### src/rtl/multicycle_control_unit.sv
// Multi-cycle instruction sequencer: FETCH/DECODE/EXEC/MEM/WB with memory handshake,
// MEM timeout, illegal-opcode trap, halt request and a retired-instruction counter.
module multicycle_control_unit #(
  parameter int OP_W    = 3,
  parameter int TIMEOUT = 15,
  parameter int CNT_W   = 16
) (
  input  logic             clock,
  input  logic             reset,
  input  logic [OP_W-1:0]  opcode,
  input  logic             mem_ready,
  input  logic             halt_req,
  output logic             ir_load,
  output logic             pc_en,
  output logic             J,
  output logic             JC,
  output logic             NEQ,
  output logic             INA,
  output logic             SIN,
  output logic             SOUT,
  output logic             RM,
  output logic             WM,
  output logic             WR,
  output logic             busy,
  output logic             fault,
  output logic [CNT_W-1:0] instr_count,
  output logic [2:0]       state_o
);

  typedef enum logic [2:0] {
    S_FETCH  = 3'd0,
    S_DECODE = 3'd1,
    S_EXEC   = 3'd2,
    S_MEM    = 3'd3,
    S_WB     = 3'd4,
    S_HALT   = 3'd5
  } state_e;

  localparam int WAIT_W = (TIMEOUT > 0) ? $clog2(TIMEOUT + 1) : 1;

  state_e            state_q, state_d;
  logic [OP_W-1:0]   op_q, op_d;
  logic [WAIT_W-1:0] wait_q, wait_d;
  logic              fault_q, fault_d;
  logic [CNT_W-1:0]  count_q, count_d;

  logic illegal_op;
  logic timeout_hit;

  // Any opcode bit above bit 2 marks an instruction this datapath cannot execute.
  assign illegal_op  = |(opcode >> 3);
  assign timeout_hit = (TIMEOUT > 0) && (wait_q == WAIT_W'(TIMEOUT - 1));

  always_comb begin
    // NOTE: every signal gets a default before the case so no path can infer a latch.
    state_d = state_q;
    op_d    = op_q;
    wait_d  = '0;
    fault_d = fault_q;
    count_d = count_q;
    unique case (state_q)
      S_FETCH:  state_d = S_DECODE;
      S_DECODE: begin
        op_d = opcode;
        if (illegal_op) begin
          fault_d = 1'b1;
          state_d = S_HALT;
        end else begin
          state_d = S_EXEC;
        end
      end
      S_EXEC:   state_d = (op_q[2:1] == 2'b01) ? S_MEM : S_WB;
      S_MEM: begin
        if (mem_ready) begin
          state_d = S_WB;
        end else if (timeout_hit) begin
          fault_d = 1'b1;
          state_d = S_HALT;
        end else begin
          wait_d = wait_q + WAIT_W'(1);
        end
      end
      S_WB: begin
        count_d = count_q + CNT_W'(1);
        state_d = halt_req ? S_HALT : S_FETCH;
      end
      S_HALT:   if (!halt_req && !fault_q) state_d = S_FETCH;
      default:  state_d = S_FETCH;
    endcase
  end

  // NOTE: reset is synchronous here, and all state uses non-blocking assignments.
  always_ff @(posedge clock) begin
    if (reset) begin
      state_q <= S_FETCH;
      op_q    <= '0;
      wait_q  <= '0;
      fault_q <= 1'b0;
      count_q <= '0;
    end else begin
      state_q <= state_d;
      op_q    <= op_d;
      wait_q  <= wait_d;
      fault_q <= fault_d;
      count_q <= count_d;
    end
  end

  // Moore outputs; reset is folded in combinationally so everything reads 0 while it is held.
  always_comb begin
    ir_load     = 1'b0;
    pc_en       = 1'b0;
    J           = 1'b0;
    JC          = 1'b0;
    NEQ         = 1'b0;
    INA         = 1'b0;
    SIN         = 1'b0;
    SOUT        = 1'b0;
    RM          = 1'b0;
    WM          = 1'b0;
    WR          = 1'b0;
    busy        = 1'b0;
    fault       = 1'b0;
    instr_count = '0;
    state_o     = 3'd0;
    if (!reset) begin
      state_o     = state_q;
      busy        = (state_q != S_HALT);
      fault       = fault_q;
      instr_count = count_q;
      ir_load     = (state_q == S_FETCH);
      pc_en       = (state_q == S_WB);
      if (state_q == S_EXEC || state_q == S_MEM || state_q == S_WB) begin
        unique case (op_q[2:0])
          3'b000:  SOUT = 1'b1;
          3'b001:  begin INA = 1'b1; SIN = 1'b1; end
          3'b100:  J = 1'b1;
          3'b101:  JC = 1'b1;
          3'b111:  begin JC = 1'b1; NEQ = 1'b1; end
          default: ;
        endcase
      end
      RM = (state_q == S_MEM) && (op_q[2:0] == 3'b011);
      WM = (state_q == S_MEM) && (op_q[2:0] == 3'b010);
      WR = (state_q == S_WB)  && (op_q[2:0] == 3'b011 || op_q[2:0] == 3'b110);
    end
  end

endmodule

### config.mk
export PLATFORM = ihp-sg13g2
export DESIGN_NAME = multicycle_control_unit
export DESIGN_NICKNAME = d
export VERILOG_FILES = /design/src/rtl/multicycle_control_unit.sv
export SDC_FILE = /design/constraint.sdc
export NUM_CORES = 1
export LEC_CHECK = 0
export BUFFER_PORTS_ARGS = -buffer_cell sg13g2_buf_2
export CORE_MARGIN = 20
export CORE_UTILIZATION = 35
export DETAILED_ROUTE_END_ITERATION = 10
export GPL_TIMING_DRIVEN = 0
export PLACE_DENSITY = 0.65
export SKIP_CTS_REPAIR_TIMING = 1
export SLEW_MARGIN = 10
export SYNTH_ARGS = -nofsm -noshare
export SYNTH_HDL_FRONTEND = slang
export SYNTH_SLANG_ARGS = --single-unit
export TNS_END_PERCENT = 5
### constraint.sdc
create_clock -name clock -period 2.1 [get_ports clock]
set_input_delay 0.42 -clock clock [delete_from_list [all_inputs] [get_ports clock]]
set_output_delay 0.42 -clock clock [all_outputs]
set_load 0.05 [all_outputs]
==> reports/metrics.yaml, run 1 <==
outcome: "finished, final reports clean"
grt_setup_unrepaired: "false"
synth-seq-cells: 27
metal2_usage_pct: 11.2
timing.rr.end: "state_q[1]$_SDFFE_PP0P_"
layout_common_cells: "buf_2 (37), nor2_1 (30), dfrbpq_1 (27), tiehi (27), buf_1 (17)"
critPathRequiredTime_ns: 1.68
grt_usage_pct: 4.66
setup_viol_count_final: 0
io_pins: 39
finalPower_mw: 1.09
grt_pass1_wl_mm: 8.97
area_growth_pct: 23.3
grt_pass1_vias: 1457
ys_warn_count: 1
taps: 0
p_per_area_nw_per_um2: 312
clk_pin_slew_ns: 0.05
synth.cell_area_um2: 2840
netlist_instances: 185
peakVddDrop_uv: 2710
worstReg2RegStart: "state_q[1]$_SDFFE_PP0P_"
ant_nets: 0
setup_slack_ns: 0.274
hold_path_class: "register to register"
dieHeight_um: 130
n_antenna_cell: 0
gp_congestion: 0.545
drive_gt1_share_pct: 16.8
cts_buffer_depth: 2
core_um2: 7800
worst_setup_path_start_kind: "input pin"
worst-path-max-fanout: 8
grt_start_max_net_pins: 9
avgSynthCellArea_um2: 15.3
rows: 23
drt-total-wl_mm: 5.63
cts_tree: "built"
final_cells: 262
synth_ff_type: "dfrbpq_1"
fin_crit_sh_pct: 87.0
ff2ff_path_depth: 5
io_buffers: 37
worst_slew_pin_slew_ns: 0.404
num_vias: 1375
drv_slew: 0
crit_path_end_kind: "primary output"
dp.cells: 256
layout_commonest_cell: "buf_2"
grt.busiest_layer: "Metal2"
fin_nets: 270
use_metal3_pct: 7.88
via_per_inst: 5.25
drv_fanout: 0
place_ws_ns: 0.237
critical_path_class: "input pin to primary output"
fin_tns_setup_ns: 0
drc: 0
fin_hold_ws_ns: 0.329
die_width_um: 130
grt_antenna_before_repair: 0
ys_types: 27
relSlewSlack_pct: 83.9
p_leak_nw: 276
start_util_pct: 36.4
finClkSkew_ns: 0.00798
drv_cap: 0
tritoncts.num_buffers: 5
setup.worst_path.start: "reset"
ys_seq_area_share_pct: 46.6
cts_root_buf: "buf_4"
dp_hpwl_mm: 4.54
metal4_usage_pct: 0
ctsHtreeMaxLevel: 2
crit_path_end: "instr_count[11]"
clk_latency_ns: 0.20
max_freq_mhz: 548
clock_sinks: 27
rrSetupSlack_ns: 0.82
dieArea_um2: 16900
cp.arrival_ns: 1.41
drtIter0Drc: 68
grt.overflow.total: 0
first_pass_iters: 4
min_period_ns: 1.83
routedWlPerCell_um: 21.5
hold_viol_final: 0
worst max-delay path, stage by stage:
cell	delay, ns
buf_1	0.09
buf_1	0.11
buf_1	0.18
buf_1	0.16
buf_1	0.20
nor2b_1	0.08
buf_2	0.15
where the power goes:
group / internal (mW) / total (mW) / switching (mW)
sequential: 0.719 / 0.735 / 0.0162
clock: 0.0897 / 0.199 / 0.109
combinational: 0.0506 / 0.157 / 0.106
final cells by class:
class	count	area [µm²]
tie cells	27	196
fillers	504	4300
clock inverters	1	5.44
multi-input cells	137	1380
flip-flops and latches	27	1320
clock buffers	5	72.6
repair buffers	45	394
plain buffers	9	65.3
inverters	11	59.9
cells in the mapped netlist (all sizes together) (4+ instances only):
cell | n | share of area [%]
nor2b | 16 | 5.1
nand2 | 12 | 3.1
nand4 | 6 | 2.3
nand3 | 4 | 1.3
nor2 | 30 | 7.7
xnor2 | 4 | 2.0
xor2 | 6 | 3.1
inv | 11 | 2.1
buf | 9 | 2.3
nor3 | 10 | 3.2
o21ai | 6 | 1.9
mux2 | 8 | 5.1
nor4 | 6 | 2.7
nand2b | 6 | 2.1
dfrbpq | 27 | 47
a21oi | 8 | 2.6
how the worst min path moves through the flow:
stage / from / to / slack, ns / cells past startpoint
floorplan: wait_q[0]$_SDFF_PP0_ / wait_q[0]$_SDFF_PP0_ / 0.29 / 1
global placement: fault_q$_SDFFE_PP0P_ / fault_q$_SDFFE_PP0P_ / 0.31 / 2
detailed placement: wait_q[0]$_SDFF_PP0_ / wait_q[0]$_SDFF_PP0_ / 0.32 / 1
CTS: wait_q[0]$_SDFF_PP0_ / wait_q[0]$_SDFF_PP0_ / 0.33 / 1
global route: wait_q[0]$_SDFF_PP0_ / wait_q[0]$_SDFF_PP0_ / 0.35 / 1
finish: wait_q[0]$_SDFF_PP0_ / wait_q[0]$_SDFF_PP0_ / 0.33 / 1
state kept, by name, summed over array words and instances, names as in the netlist:
signal	count
count_q	16
fault_q	1
op_q	3
state_q	3
wait_q	4
per-layer routing:
layer   part of all wire, %  wire length, µm  vias up
Metal1                    -                -      774
Metal2                   52             2940      592
Metal3                   47             2660        9
Metal4                 0.48               27        0
Metal5                    0                0        -
kinds of logic (layout without fill, tap and decap cells):
family / Yosys count / in the layout / share of synthesized area, %
muxes: 8 / 8 / 5.11
other: 1 / 27 / 0.256
and+or+nand+nor: 100 / 100 / 31.7
AOI/OAI and AO/OA: 19 / 19 / 6.84
xor gates and xnor gates: 10 / 10 / 5.11
buffers and inverters: 20 / 71 / 4.41
DFF: 27 / 27 / 46.6
stage by stage:
stage / utilization, % / cell area [µm²]
CTS: 44.9 / 3500
detailed placement: 43.9 / 3420
floorplan: - / 3030
finish: 44.9 / 3500
global placement: 43.1 / 3360
global route: 44.9 / 3500
No activity file was read; power rests on OpenSTA's default activity.
==> run 2, diff against run 1 <==
--- a/config.mk
+++ b/config.mk
@@ -5,12 +5,12 @@
 export SDC_FILE = /design/constraint.sdc
 export NUM_CORES = 1
 export LEC_CHECK = 0
-export BUFFER_PORTS_ARGS = -buffer_cell sg13g2_buf_2
 export CORE_MARGIN = 20
 export CORE_UTILIZATION = 35
 export DETAILED_ROUTE_END_ITERATION = 10
+export DONT_BUFFER_PORTS = 1
 export GPL_TIMING_DRIVEN = 0
-export PLACE_DENSITY = 0.65
+export PLACE_DENSITY = 0.59
 export SKIP_CTS_REPAIR_TIMING = 1
 export SLEW_MARGIN = 10
 export SYNTH_ARGS = -nofsm -noshare
==> reports/metrics.yaml, run 2 (synthesized netlist as in run 1, its figures left out) <==
drive_gt1_share_pct: 4.44
grt_antenna_before_repair: 0
crit_path_end_kind: "primary output"
hold_viol_final: 0
cts_buffer_depth: 2
cp_slowest_cell: "nor3_1"
io_pins: 39
layout_common_cells: "nor2_1 (29), dfrbpq_1 (27), tiehi (27)"
critPathRequiredTime_ns: 1.68
clock_sinks: 27
grt_setup_unrepaired: "true"
layout_commonest_cell: "nor2_1"
grt_usage_pct: 4.57
seq_power_share_pct: 68.2
clk_pin_slew_ns: 0.05
grt.overflow.total: 0
relSlewSlack_pct: 61.2
min_period_ns: 2.10
multiInputGateArea_um2: 1410
dieHeight_um: 130
worst_slew_pin_slew_ns: 0.973
switching_share_pct: 21.3
clk_latency_ns: 0.20
setup_viol_count_final: 0
via_per_inst: 5.54
cts_root_buf: "buf_4"
drt-total-wl_mm: 5.40
switchingPower_uw: 230
critical_path_class: "register to primary output"
start_util_pct: 36.4
outcome: "finished, final reports clean"
worst_setup_path_start_kind: "register"
grt_pass1_wl_mm: 8.57
fin_nets: 233
fin_crit_sh_pct: 99.8
first_pass_iters: 4
power_frac_comb_pct: 13.5
drv_cap: 0
hold_path_class: "register to register"
route.metal3.wl_mm: 2.52
worst-path-max-fanout: 5
core_um2: 7800
dp_hpwl_mm: 4.37
ctsHtreeMaxLevel: 2
fin_util_pct: 40.8
drv_slew: 0
pwr-share-clk_pct: 18.3
slowest_delay_ns: 0.58
largest-register: "count_q"
io_buffers: 0
path_cells: "inv_1, nor2_1, nand2_1, nor3_1"
routedWlPerCell_um: 24.0
die_width_um: 130
largest_register_ffs: 16
dieArea_um2: 16900
finClkSkew_ns: 0.00671
area_growth_pct: 12.2
num_vias: 1246
fillCellCount: 519
tritoncts.num_buffers: 5
finalPower_mw: 1.08
taps: 0
drtIter0Drc: 75
wl_metal2_mm: 2.86
drc: 0
grt_start_max_net_pins: 9
p_per_area_nw_per_um2: 339
cp.arrival_ns: 1.68
drv_fanout: 0
max_freq_mhz: 477
n_antenna_cell: 0
rows: 23
power.internal_uw: 849
grt_pass1_vias: 1314
ant_nets: 0
cts_tree: "built"
peakVddDrop_uv: 1600
seq_area_um2: 1320
p_leak_nw: 290
gp_congestion: 0.540
dr_wl_metal4_um: 25
top_regs: "count_q (16), wait_q (4)"
[run 2: worst max-delay path: cells and delay by family (launching register included)]
kind / cells / cell delay [ns]
buffers and inverters: 1 / 0.09
AND/OR/NAND/NOR: 3 / 1.14
flip-flops: 1 / 0.25
[run 2: power groups by stage]
| stage | clock, mW | combinational, mW | sequential (mW) |
|---|---|---|---|
| 3_5_place_dp | 0 | 0.144 | 0.745 |
| 5_1_grt | 0.226 | 0.163 | 0.736 |
| 2_1_floorplan | 0 | 0.111 | 0.742 |
| 6_report | 0.198 | 0.146 | 0.736 |
| 4_1_cts | 0.210 | 0.145 | 0.735 |
| 3_3_place_gp | 0 | 0.133 | 0.748 |
[run 2: layer usage]
metal	track usage [%]	vias to the layer above	share of wire (%)
Metal5	0	-	0
Metal4	0	0	0.46
Metal3	7.43	5	47
Metal2	11.4	534	53
Metal1	-	707	-
[run 2: per-stage QoR]
stage	hold WS (ns)	worst slack, ns	std cells	area [µm²]	TNS, ns
3_5_place_dp	0.316	-0.269	219	3090	-0.344
3_3_place_gp	0.311	-0.164	211	3030	-0.190
2_1_floorplan	0.287	0.0275	211	3030	0
5_1_grt	0.303	-0.0970	225	3190	-0.329
4_1_cts	0.315	-0.317	225	3160	-0.593
6_report	0.324	0.00406	225	3190	0
[run 2: final timing paths]
kind / startpoint / endpoint / slack (ns) / cells past startpoint
max: state_q[0]$_SDFFE_PP0P_ / WM / 0.004 / 4
min: fault_q$_SDFFE_PP0P_ / fault_q$_SDFFE_PP0P_ / 0.32 / 2
max reg2reg: state_q[1]$_SDFFE_PP0P_ / state_q[1]$_SDFFE_PP0P_ / 0.81 / 5
min reg2reg: fault_q$_SDFFE_PP0P_ / fault_q$_SDFFE_PP0P_ / 0.32 / 2
[run 2: layout make-up]
type	instances	area share [%]
inverter	11	1.88
tie	27	6.15
clock buffer	5	2.28
buffer	9	2.05
sequential	27	41.5
timing repair buffer	8	1.82
clock inverter	1	0.171
multi-input combinational	137	44.1
==> run 3, diff against run 2 <==
--- a/config.mk
+++ b/config.mk
@@ -11,6 +11,7 @@
 export DONT_BUFFER_PORTS = 1
 export GPL_TIMING_DRIVEN = 0
 export PLACE_DENSITY = 0.59
+export SETUP_SLACK_MARGIN = 0.5
 export SKIP_CTS_REPAIR_TIMING = 1
 export SLEW_MARGIN = 10
 export SYNTH_ARGS = -nofsm -noshare
==> reports/metrics.yaml, run 3 (synthesized netlist as in run 1, its figures left out) <==
outcome: "finished, final reports clean"
cts_tree: "built"
dieHeight_um: 130
finalPower_mw: 1.13
grt_setup_unrepaired: "true"
largest_register_ffs: 16
crit_family: "simple AND/OR/NAND/NOR gates"
via_per_inst: 5.45
dp.cells: 219
n_antenna_cell: 0
drt-total-wl_mm: 5.84
peakVddDrop_uv: 2330
drv_slew: 0
p_per_area_nw_per_um2: 329
worst_setup_path_start_kind: "register"
drv_cap: 0
fin_hold_ws_ns: 0.321
grt_pass1_wl_mm: 8.68
setup_viol_count_final: 0
cp_slowest_cell: "nor4_2"
routedWlPerCell_um: 24.9
largest-register: "count_q"
grt_start_max_net_pins: 9
rows: 23
path_cells: "buf_8, nor2b_2, a21oi_2, nor4_2, and2_2"
io_buffers: 0
worst-path-max-fanout: 7
fin_area_um2: 3450
core_um2: 7800
ctsHtreeMaxLevel: 2
grt_usage_pct: 4.63
hold_path_class: "input pin to register"
die_width_um: 130
dp_hpwl_mm: 4.39
area_growth_pct: 21.6
taps: 0
p_leak_nw: 280
grt_pass1_vias: 1324
layout_common_cells: "tiehi (27), nor2_1 (24), dfrbpq_1 (24)"
grt_antenna_before_repair: 0
final_cells: 235
fin_nets: 243
first_pass_iters: 4
drtIter0Drc: 39
worst_slew_pin_slew_ns: 0.517
placed_cell_area_um2: 3140
clk_pin_slew_ns: 0.05
ant_nets: 0
io_pins: 39
cts_buffer_depth: 2
tritoncts.num_buffers: 5
drv_fanout: 0
drc: 0
clk_latency_ns: 0.20
fin_util_pct: 44.2
place_ws_ns: 0.0875
relSlewSlack_pct: 79.4
critPathRequiredTime_ns: 1.68
fin_tns_setup_ns: 0
layout_commonest_cell: "tiehi"
start_util_pct: 36.4
cp.arrival_ns: 1.41
hold_viol_final: 0
fillCellCount: 499
worstPathBufferInverterCount: 1
drive_gt1_share_pct: 17.9
min_period_ns: 1.83
finClkSkew_ns: 0.00542
critical_path_class: "register to primary output"
setup_slack_ns: 0.271
fin_crit_sh_pct: 87.1
gp_congestion: 0.501
cts_root_buf: "buf_4"
top_regs: "count_q (16), wait_q (4)"
num_vias: 1281
clock_sinks: 27
max_freq_mhz: 547
dieArea_um2: 16900
grt.overflow.total: 0
crit_path_end_kind: "primary output"
slowest_delay_ns: 0.45
==> run 3: path summary, 6_finish.rpt <==
check | from | endpoint | slack, ns | depth (start not counted)
max | state_q[1]$_SDFFE_PP0P_ | NEQ | 0.27 | 5
min | opcode[2] | op_q[2]$_SDFFE_PP0P_ | 0.32 | 2
max reg2reg | count_q[0]$_SDFFE_PP0P_ | count_q[15]$_SDFFE_PP0P_ | 0.82 | 4
min reg2reg | wait_q[0]$_SDFF_PP0_ | wait_q[0]$_SDFF_PP0_ | 0.33 | 1
==> run 3: per-layer routing <==
layer	up-vias	wire length, µm	share of wire, %	GRT usage [%]
Metal4	0	97	1.7	0
Metal2	550	3250	56	12.1
Metal1	721	-	-	-
Metal5	-	0	0	0
Metal3	10	2500	43	7.08
==> run 3: cell type report <==
class,count,area [µm²],area share (%)
Multi-Input combinational cell,137,1500,43.5
Sequential cell,27,1330,38.5
Tie cell,27,196,5.68
Timing Repair Buffer,18,174,5.04
Buffer,9,116,3.36
Clock buffer,5,72.6,2.10
Inverter,11,59.9,1.73
Clock inverter,1,5.44,0.158
==> run 3: where the power goes <==
group / switching [mW] / internal, mW
clock: 0.116 / 0.0898
sequential: 0.0174 / 0.721
combinational: 0.120 / 0.0702
total: 0.254 / 0.881
